### src/rtl/mul_seq32.sv
`default_nettype none
// ============================================================================
//  Module   : mul_seq32
//  Purpose  : Sequential radix-2 shift-add multiplier, WIDTH x WIDTH -> 2*WIDTH,
//             one multiplier bit per clock after a single load cycle.
//             Optional signed mode: define MUL_SIGNED_EN.
//  Revision : 1.0  initial release
// ============================================================================
module mul_seq32 #(
   parameter int WIDTH = 32
) (
   input  logic                 clk,
   input  logic                 rst,
   input  logic                 start,
   input  logic [WIDTH-1:0]     A,
   input  logic [WIDTH-1:0]     B,
   output logic [2*WIDTH-1:0]   result,
   output logic                 busy,
   output logic                 done
);

   localparam int              CW     = $clog2(WIDTH) + 1;
   localparam logic [CW-1:0]   c_last = CW'(WIDTH - 1);
   localparam logic [CW-1:0]   c_one  = CW'(1);

   logic [WIDTH-1:0]    r_mcand;
   logic [2*WIDTH-1:0]  r_acc;
   logic [CW-1:0]       r_count;
   logic                r_busy;
   logic                r_done;
   logic [2*WIDTH-1:0]  r_result;

   logic [WIDTH:0]      w_sum;
   logic [2*WIDTH-1:0]  w_acc_next;
   logic [2*WIDTH-1:0]  w_final;
   logic [WIDTH-1:0]    w_load_a;
   logic [WIDTH-1:0]    w_load_b;

   // Upper half plus multiplicand keeps its carry, which becomes the new MSB after the shift
   always_comb begin
      w_sum      = {1'b0, r_acc[2*WIDTH-1:WIDTH]} + (r_acc[0] ? {1'b0, r_mcand} : '0);
      w_acc_next = {w_sum, r_acc[WIDTH-1:1]};
   end

`ifdef MUL_SIGNED_EN
   logic r_sign;

   // The most-negative value negates to itself, which is already its correct unsigned magnitude
   assign w_load_a = A[WIDTH-1] ? (~A + WIDTH'(1)) : A;
   assign w_load_b = B[WIDTH-1] ? (~B + WIDTH'(1)) : B;
   assign w_final  = r_sign ? (~w_acc_next + (2*WIDTH)'(1)) : w_acc_next;

   always_ff @(posedge clk or negedge rst) begin
      if (!rst) begin
         r_sign <= 1'b0;
      end else if (start) begin
         r_sign <= A[WIDTH-1] ^ B[WIDTH-1];
      end
   end
`else
   assign w_load_a = A;
   assign w_load_b = B;
   assign w_final  = w_acc_next;
`endif

   always_ff @(posedge clk or negedge rst) begin
      if (!rst) begin
         r_mcand  <= '0;
         r_acc    <= '0;
         r_count  <= '0;
         r_busy   <= 1'b0;
         r_done   <= 1'b0;
         r_result <= '0;
      end else begin
         r_done <= 1'b0;
         if (start) begin
            r_mcand <= w_load_a;
            r_acc   <= {{WIDTH{1'b0}}, w_load_b};
            r_count <= '0;
            r_busy  <= 1'b1;
         end else if (r_busy) begin
            r_acc   <= w_acc_next;
            r_count <= r_count + c_one;
            if (r_count == c_last) begin
               r_busy   <= 1'b0;
               r_done   <= 1'b1;
               r_result <= w_final;
            end
         end
      end
   end

   assign result = r_result;
   assign busy   = r_busy;
   assign done   = r_done;

endmodule
`default_nettype wire

### config.mk
export PLATFORM = asap7
export DESIGN_NAME = mul_seq32
export DESIGN_NICKNAME = d
export VERILOG_FILES = /design/src/rtl/mul_seq32.sv
export SDC_FILE = /design/constraint.sdc
export NUM_CORES = 1
export LEC_CHECK = 0
export ABC_CLOCK_PERIOD_IN_PS = 510
export BUFFER_PORTS_ARGS = -buffer_cell BUFx2_ASAP7_75t_R
export CORE_MARGIN = 1.5
export CORE_UTILIZATION = 54
export CORNER = TC
export DETAILED_ROUTE_END_ITERATION = 8
export GPL_ROUTABILITY_DRIVEN = 0
export PLACE_DENSITY = 0.87
export SLEW_MARGIN = 15
export SYNTH_ARGS = -nofsm -noshare
export SYNTH_HDL_FRONTEND = slang
export SYNTH_SLANG_ARGS = --single-unit
### constraint.sdc
# times in ps, capacitances in fF
create_clock -name clk -period 510 [get_ports clk]
set_clock_uncertainty 10 [all_clocks]
set_input_delay 25.5 -clock clk [delete_from_list [all_inputs] [get_ports clk]]
set_output_delay 25.5 -clock clk [all_outputs]
set_load 0.5 [all_outputs]
==> results of run 1 <==
==> kinds of logic (layout without fill, tap and decap cells) <==
logic type                 Yosys count  count (layout)  synth area share
adders and majority gates           11              11           0.00920
AOI/OAI and AO/OA                  366             366             0.253
other                                1             168          0.000265
DFF                                168             168             0.386
and+or+nand+nor                    381             381             0.211
xor gates and xnor gates            67              67            0.0656
buffers and inverters              212             560            0.0747
==> state kept, by name, indices dropped and copies added (netlist names) <==
signal,count
r_count,6
r_mcand,32
busy,1
result,64
done,1
r_acc,64
==> power breakdown <==
group          internal, uW  switching [uW]  leakage [uW]
clock network           192             164       0.00783
logic                   165             153         0.119
registers               327            47.4        0.0285
==> worst max-delay path, delay by kind of cell (launching register included) <==
family | cells | cell delay [ps]
compound gates | 4 | 141
xor+xnor | 1 | 30
buf+inv | 1 | 42
flops | 1 | 82
simple gates | 3 | 119
==> layer usage <==
metal  track usage  up-vias  part of all wire
M7               0        -                 0
M1               -     4904                 -
M3           0.256     1245              0.52
M6               0        0                 0
M5          0.0324        0             0.039
M4          0.0238      174              0.13
M2           0.269     7397              0.31
==> stage by stage <==
step,area (um2),utilization,total power (uW),instances
3_3_place_gp,181,0.599,648,1566
5_1_grt,205,0.680,1070,1849
4_1_cts,205,0.679,1040,1847
2_1_floorplan,172,-,611,1373
6_report,205,0.680,1050,1849
3_5_place_dp,181,0.599,653,1566
==> Yosys cell counts, types with 4 or more instances <==
master	instances	area share
AND4x1	6	0.0037
NOR2x1	79	0.042
OA21x2	64	0.040
AO32x1	17	0.012
OAI21x1	28	0.020
XNOR2x1	5	0.0053
OR4x1	6	0.0037
AND3x1	27	0.014
AND2x2	81	0.043
AO31x2	7	0.0099
BUFx2	70	0.031
AO211x2	4	0.0057
AOI221x1	6	0.0074
NOR2x2	6	0.0053
AOI21x1	19	0.013
XOR2x2	26	0.025
BUFx3	4	0.0021
OA211x2	55	0.039
DFFASRHQNx1	168	0.39
INVx1	132	0.035
NOR3x1	4	0.0039
NAND3x1	5	0.0049
OR3x1	46	0.024
AO21x1	124	0.066
OA22x2	5	0.0044
NAND2x1	92	0.049
OR2x2	23	0.012
XNOR2x2	36	0.035
AOI211x1	16	0.017
MAJx2	10	0.0080
AO221x1	11	0.0097
==> area by class of cell <==
class	instances	area share
Inverter	132	0.0285
Tie cell	168	0.0359
Tap cell	128	0.0182
Clock inverter	9	0.00662
Multi-Input combinational cell	825	0.433
Clock buffer	23	0.0220
Timing Repair Buffer	396	0.145
Sequential cell	168	0.311
==> how the worst max path moves through the flow <==
| stage | from | slack [ps] | end | depth (start not counted) |
|---|---|---|---|---|
| detailed placement | r_acc[0]$_DFFE_PN0P_ | 50 | result[57]$_DFFE_PN0P_ | 9 |
| global placement | r_acc[0]$_DFFE_PN0P_ | 57 | r_acc[59]$_DFFE_PN0P_ | 9 |
| global route | r_acc[0]$_DFFE_PN0P_ | 29 | r_acc[60]$_DFFE_PN0P_ | 9 |
| floorplan | r_acc[0]$_DFFE_PN0P_ | 0.4 | result[57]$_DFFE_PN0P_ | 13 |
| finish | r_acc[0]$_DFFE_PN0P_ | 35 | r_acc[60]$_DFFE_PN0P_ | 9 |
| CTS | r_acc[0]$_DFFE_PN0P_ | 50 | r_acc[57]$_DFFE_PN0P_ | 9 |
==> impl_metrics.sql, run 1 <==
INSERT INTO impl_metrics (metric_group, metric, value, unit) VALUES
('critical_path', 'critical_path_arrival', '531', 'ps'),
('clocking', 'cts_setup_buffers', '0', ''),
('clocking', 'cts.path.max_buffers', '2', ''),
('drt', 'detail_route.drc_violations', '0', ''),
('timing', 'max_freq', '2110', 'MHz'),
('timing', 'tns', '0', 'ps'),
('cells_and_area', 'n_fill_cell', '1329', ''),
('clocking', 'cts-htree-levels', '4', ''),
('drt', 'detail_route.vias_per_cell', '7.42', ''),
('power_and_ir_drop', 'power_leakage', '0.155', 'uW'),
('synthesis', 'synth_async_sr_flop_share', '1.00', ''),
('cells_and_area', 'register_area', '63.7', 'um2'),
('grt', 'groute.usage.overall', '0.120', ''),
('synthesis', 'post_synth.cell_area_avg', '0.137', 'um2'),
('drt', 'route.detailed.wl_per_inst', '2.24', 'um'),
('drt', 'routed_m3_length', '2.17', 'mm'),
('cells_and_area', 'final_common_cell', 'BUFx2', ''),
('timing', 'slew-limit-headroom', '0.192', ''),
('timing', 'hold_slack', '6.40', 'ps'),
('synthesis', 'synthFlopType', 'DFFASRHQNx1', ''),
('synthesis', 'synth.lib_cells_used.distinct', '46', ''),
('hold_path', 'timing.hold.worst_path_depth', '5', ''),
('synthesis', 'post_synth_inst_count', '1206', ''),
('synthesis', 'number_of_synthesized_register_bits', '168', ''),
('critical_path', 'critical_path.cell_chain', 'BUFx6f > NOR2x1 > XNOR2x1 > AO32x1 > AO21x1 > AOI221x1 > AND2x2 > OAI21x1 > AND5x1', ''),
('timing', 'grt_setup_unrepaired', 'false', ''),
('flow_run', 'max_cap_viol_count', '0', ''),
('timing', 'timing.final.hold_violations', '0', ''),
('cells_and_area', 'multi_input_area', '88.8', 'um2'),
('die', 'io_pins', '133', ''),
('grt', 'grt_start_max_net_pins', '89', ''),
('drt', 'm4_wirelength', '534', 'um'),
('critical_path', 'r2r_setup_slack', '35', 'ps'),
('drt', 'drt-initial-drc-count', '417', ''),
('power_and_ir_drop', 'total_power_divided_by_cell_area', '5120', 'nW/um2'),
('placed_design', 'preCtsSetupSlack', '50.4', 'ps'),
('critical_path', 'worst-setup-path-type', 'reg -> reg', ''),
('hold_path', 'whs_endpoint', 'r_acc[0]$_DFFE_PN0P_', ''),
('timing', 'timing.final.ws_setup', '35.1', 'ps'),
('die', 'height_of_the_chip', '20.5', 'um'),
('hold_path', 'hold_path_class', 'in -> reg', ''),
('timing', 'report.final.slew_viol_count', '0', ''),
('clocking', 'post_cts_hold_buffer_count', '249', ''),
('die', 'floorplan.die.width', '20.5', 'um'),
('critical_path', 'crit_path_max_incr_delay', '82', 'ps'),
('grt', 'global_route.overflow_total', '0', ''),
('cells_and_area', 'layout-drive-gt1-share', '0.438', ''),
('status', 'run_status', 'finished clean', ''),
('clocking', 'clk_pin_slew_worst_paths', '18', 'ps'),
('hold_path', 'hold_path_startpoint', 'B[0]', ''),
('drt', 'routed_wirelength', '4.14', 'mm'),
('cells_and_area', 'antennaDiodeCount', '0', ''),
('drt', 'drtPass1Iterations', '4', ''),
('grt', 'grt_pass1_wl', '6.45', 'mm'),
('clocking', 'clk_latency_worst_skew_pair', '88', 'ps'),
('critical_path', 'critPathSlowestCell', 'DFFASRHQNx1', ''),
('die', 'fp.dieArea', '419', 'um2'),
('die', 'core.rowCount', '64', ''),
('placed_design', 'port_buffers', '132', ''),
('cells_and_area', 'area_delta_synth_final', '24.3', '%'),
('critical_path', 'required', '566', 'ps'),
('timing', 'finalWorstPathRequiredPeriod', '475', 'ps'),
('power_and_ir_drop', 'ir_worst_vdd', '2220', 'uV'),
('drt', 'route.vias.total', '13700', ''),
('clocking', 'cts_buffers', '17', ''),
('critical_path', 'critPathCaptureType', 'flip-flop', ''),
('timing', 'timing_worst_slew_pin_value', '258', 'ps'),
('drt', 'postRouteAntennaNets', '0', ''),
('critical_path', 'r2r_end', 'r_acc[60]$_DFFE_PN0P_', ''),
('timing', 'final_min_period_over_clock_period', '0.931', ''),
('placed_design', 'final_hpwl_from_detailed_placement', '2.60', 'mm');
No activity file was read; power rests on OpenSTA's default activity.
==> inputs of run 2 (changes only) <==
--- a/config.mk
+++ b/config.mk
@@ -8,11 +8,11 @@
 export ABC_CLOCK_PERIOD_IN_PS = 510
 export BUFFER_PORTS_ARGS = -buffer_cell BUFx2_ASAP7_75t_R
 export CORE_MARGIN = 1.5
-export CORE_UTILIZATION = 54
+export CORE_UTILIZATION = 45
 export CORNER = TC
 export DETAILED_ROUTE_END_ITERATION = 8
 export GPL_ROUTABILITY_DRIVEN = 0
-export PLACE_DENSITY = 0.87
+export PLACE_DENSITY = 0.65
 export SLEW_MARGIN = 15
 export SYNTH_ARGS = -nofsm -noshare
 export SYNTH_HDL_FRONTEND = slang
==> run 2 against run 1 <==
Effect of this change: cell count rose by 0.70%; global-route usage is 2.2 points lower; sequential cell count stayed put; non-clock buffer count is 1 higher; via count decreased by 4.1%; fmax rose by 0.48%; routed wire length decreased by 4.5%; critical path type unchanged; critical endpoint is now r_acc[59]$_DFFE_PN0P_; highest routed layer unchanged.
==> impl_metrics.sql, run 2 (synthesis results as in run 1) <==
INSERT INTO impl_metrics (metric_group, metric, value, unit) VALUES
('critical_path', 'critPathSlowestCell', 'DFFASRHQNx1', ''),
('critical_path', 'required', '567', 'ps'),
('grt', 'groute.usage.overall', '0.0975', ''),
('power_and_ir_drop', 'switchingPower', '358', 'uW'),
('critical_path', 'setup.worst_path.start_class', 'flip-flop', ''),
('power_and_ir_drop', 'power_leakage', '0.155', 'uW'),
('power_and_ir_drop', 'ir_worst_vdd', '2300', 'uV'),
('flow_run', 'max_cap_viol_count', '0', ''),
('timing', 'finalWorstPathRequiredPeriod', '473', 'ps'),
('status', 'run_status', 'finished clean', ''),
('drt', 'route.vias.total', '13200', ''),
('die', 'core.rowCount', '70', ''),
('power_and_ir_drop', 'power_switching_share', '0.352', ''),
('cells_and_area', 'n_fill_cell', '1925', ''),
('cells_and_area', 'layout-drive-gt1-share', '0.438', ''),
('drt', 'detail_route.drc_violations', '0', ''),
('cells_and_area', 'multi_input_area', '88.8', 'um2'),
('drt', 'routed_wirelength', '3.95', 'mm'),
('die', 'height_of_the_chip', '22.1', 'um'),
('timing', 'grt_setup_unrepaired', 'false', ''),
('critical_path', 'critPathCaptureType', 'flip-flop', ''),
('cells_and_area', 'final_common_cell', 'BUFx2', ''),
('critical_path', 'critical_path.top_delay_family', 'buffers and inverters', ''),
('cells_and_area', 'most-common-layout-cells', 'BUFx2, DFFASRHQNx1, TIEHIx1', ''),
('drt', 'm4_wirelength', '330', 'um'),
('timing', 'max_freq', '2120', 'MHz'),
('clocking', 'clk_pin_slew_worst_paths', '17', 'ps'),
('timing', 'hold_slack', '5.82', 'ps'),
('cells_and_area', 'register_area', '63.7', 'um2'),
('clocking', 'cts_num_sinks', '168', ''),
('timing', 'timing.final.hold_violations', '0', ''),
('clocking', 'cts_buffers', '17', ''),
('cells_and_area', 'finalInstanceArea', '205', 'um2'),
('power_and_ir_drop', 'clockPowerShare', '0.324', ''),
('critical_path', 'critical_path_arrival', '529', 'ps'),
('critical_path', 'critical_path.cell_chain', 'BUFx10 > INVx1 > BUFx3 > OAI21x1 > AO32x1 > AND4x1 > AO221x1 > AND2x2 > OR5x1 > NAND3x1', ''),
('clocking', 'cts_tree', 'built', ''),
('grt', 'grt_start_max_net_pins', '168', ''),
('cells_and_area', 'area_delta_synth_final', '24.4', '%'),
('clocking', 'cts-htree-levels', '4', ''),
('critical_path', 'crit_path_max_fanout', '68', ''),
('power_and_ir_drop', 'power_frac_seq', '0.366', ''),
('drt', 'postRouteAntennaNets', '0', ''),
('critical_path', 'r2r_setup_slack', '37', 'ps'),
('grt', 'grt_pass1_vias', '12100', ''),
('cells_and_area', 'antennaDiodeCount', '0', ''),
('timing', 'report.final.slew_viol_count', '0', ''),
('timing', 'setup-violations-final', '0', ''),
('drt', 'wirelength_m2', '1.48', 'mm'),
('placed_design', 'final_hpwl_from_detailed_placement', '2.66', 'mm'),
('timing', 'tns', '0', 'ps'),
('die', 'design.core.area', '361', 'um2'),
('grt', 'grt_pass1_wl', '6.16', 'mm'),
('critical_path', 'worst-setup-path-type', 'reg -> reg', ''),
('placed_design', 'port_buffers', '132', ''),
('clocking', 'cts_setup_buffers', '0', ''),
('critical_path', 'regToRegStartpoint', 'r_acc[0]$_DFFE_PN0P_', ''),
('drt', 'routed_m3_length', '2.01', 'mm'),
('drt', 'drt-initial-drc-count', '276', ''),
('critical_path', 'critical_path_buf_inv_count', '3', ''),
('power_and_ir_drop', 'design_power_total', '1020', 'uW'),
('grt', 'global_route.overflow_total', '0', ''),
('power_and_ir_drop', 'internal_power', '660', 'uW'),
('drt', 'highest-signal-layer', 'M5', ''),
('hold_path', 'hold_path_startpoint', 'B[0]', ''),
('drt', 'drtPass1Iterations', '6', ''),
('drt', 'detail_route.vias_per_cell', '7.06', ''),
('power_and_ir_drop', 'total_power_divided_by_cell_area', '4970', 'nW/um2'),
('hold_path', 'hold_path_class', 'in -> reg', ''),
('cells_and_area', 'finalNetCount', '1777', ''),
('die', 'fp.dieArea', '490', 'um2'),
('power_and_ir_drop', 'power_frac_comb', '0.310', ''),
('die', 'floorplan.die.width', '22.1', 'um'),
('die', 'io_pins', '133', ''),
('clocking', 'cts.path.max_buffers', '2', ''),
('timing', 'timing_worst_slew_pin_value', '279', 'ps'),
('critical_path', 'crit_path_max_incr_delay', '69', 'ps'),
('cells_and_area', 'utilization', '0.568', ''),
('placed_design', 'placement.cell_area', '181', 'um2'),
('clocking', 'clk_latency_worst_skew_pair', '89', 'ps'),
('die', 'initial_utilization', '0.456', ''),
('timing', 'slew-limit-headroom', '0.130', ''),
('timing', 'final_min_period_over_clock_period', '0.927', ''),
('clocking', 'cts_root_buf', 'BUFx4', ''),
('critical_path', 'crit_path_from', 'r_acc[0]$_DFFE_PN0P_', ''),
('drt', 'route.detailed.wl_per_inst', '2.12', 'um');
[run 2: cell types whose count changed in the layout (fill, tap and decap cells not counted), sizes merged]
cell,change
INV,+3
BUF,-1
CKINVDC,-1
[run 2: per-stage QoR]
stage,setup slack (ps),instances
2_1_floorplan,0.443,1373
3_3_place_gp,50.2,1578
3_5_place_dp,44.2,1578
4_1_cts,47.9,1860
5_1_grt,29.0,1862
6_report,37.4,1862
[run 2: per-layer routing]
metal,global-route usage,vias up
M1,-,4906
M6,0,0
M2,0.222,7366
M4,0.0243,138
M7,0,-
M3,0.205,742
M5,0.0235,0
[run 2: final timing paths]
| kind | cells after the start | end |
|---|---|---|
| max in group asynchronous | 8 | result[33]$_DFFE_PN0P_ |
| worst min register to register | 1 | result[45]$_DFFE_PN0P_ |
| worst max register to register | 10 | r_acc[59]$_DFFE_PN0P_ |
| worst max-delay path | 10 | r_acc[59]$_DFFE_PN0P_ |
| min in group asynchronous | 7 | done$_DFF_PN0_ |
| worst min-delay path | 5 | r_acc[0]$_DFFE_PN0P_ |
[run 2: area by class of cell]
cell class,instances,area share
tie,168,0.0358
timing repair buffer,397,0.147
clock buffer,21,0.0188
sequential,168,0.311
tap,140,0.0199
clock inverter,11,0.00633
multi-input combinational,825,0.433
inverter,132,0.0284
[run 2: timing repair]
item                                   4_1_cts  5_1_grt
hold buffers                               250        0
resized for setup                            0        0
endpoints found under the hold margin      232        0
[run 2: tightest hold or removal path: stages]
cell	delay, ps
BUFx2	15
BUFx2	18
BUFx2	18
AO21x1	21
BUFx2	20
[run 2: power by group through the flow]
stage	logic (uW)	registers [uW]	clock network, uW
after floorplan	250	361	0
after global routing	330	376	346
final	316	373	330
after detailed placement	273	380	0
after global placement	272	380	0
after CTS	311	374	333
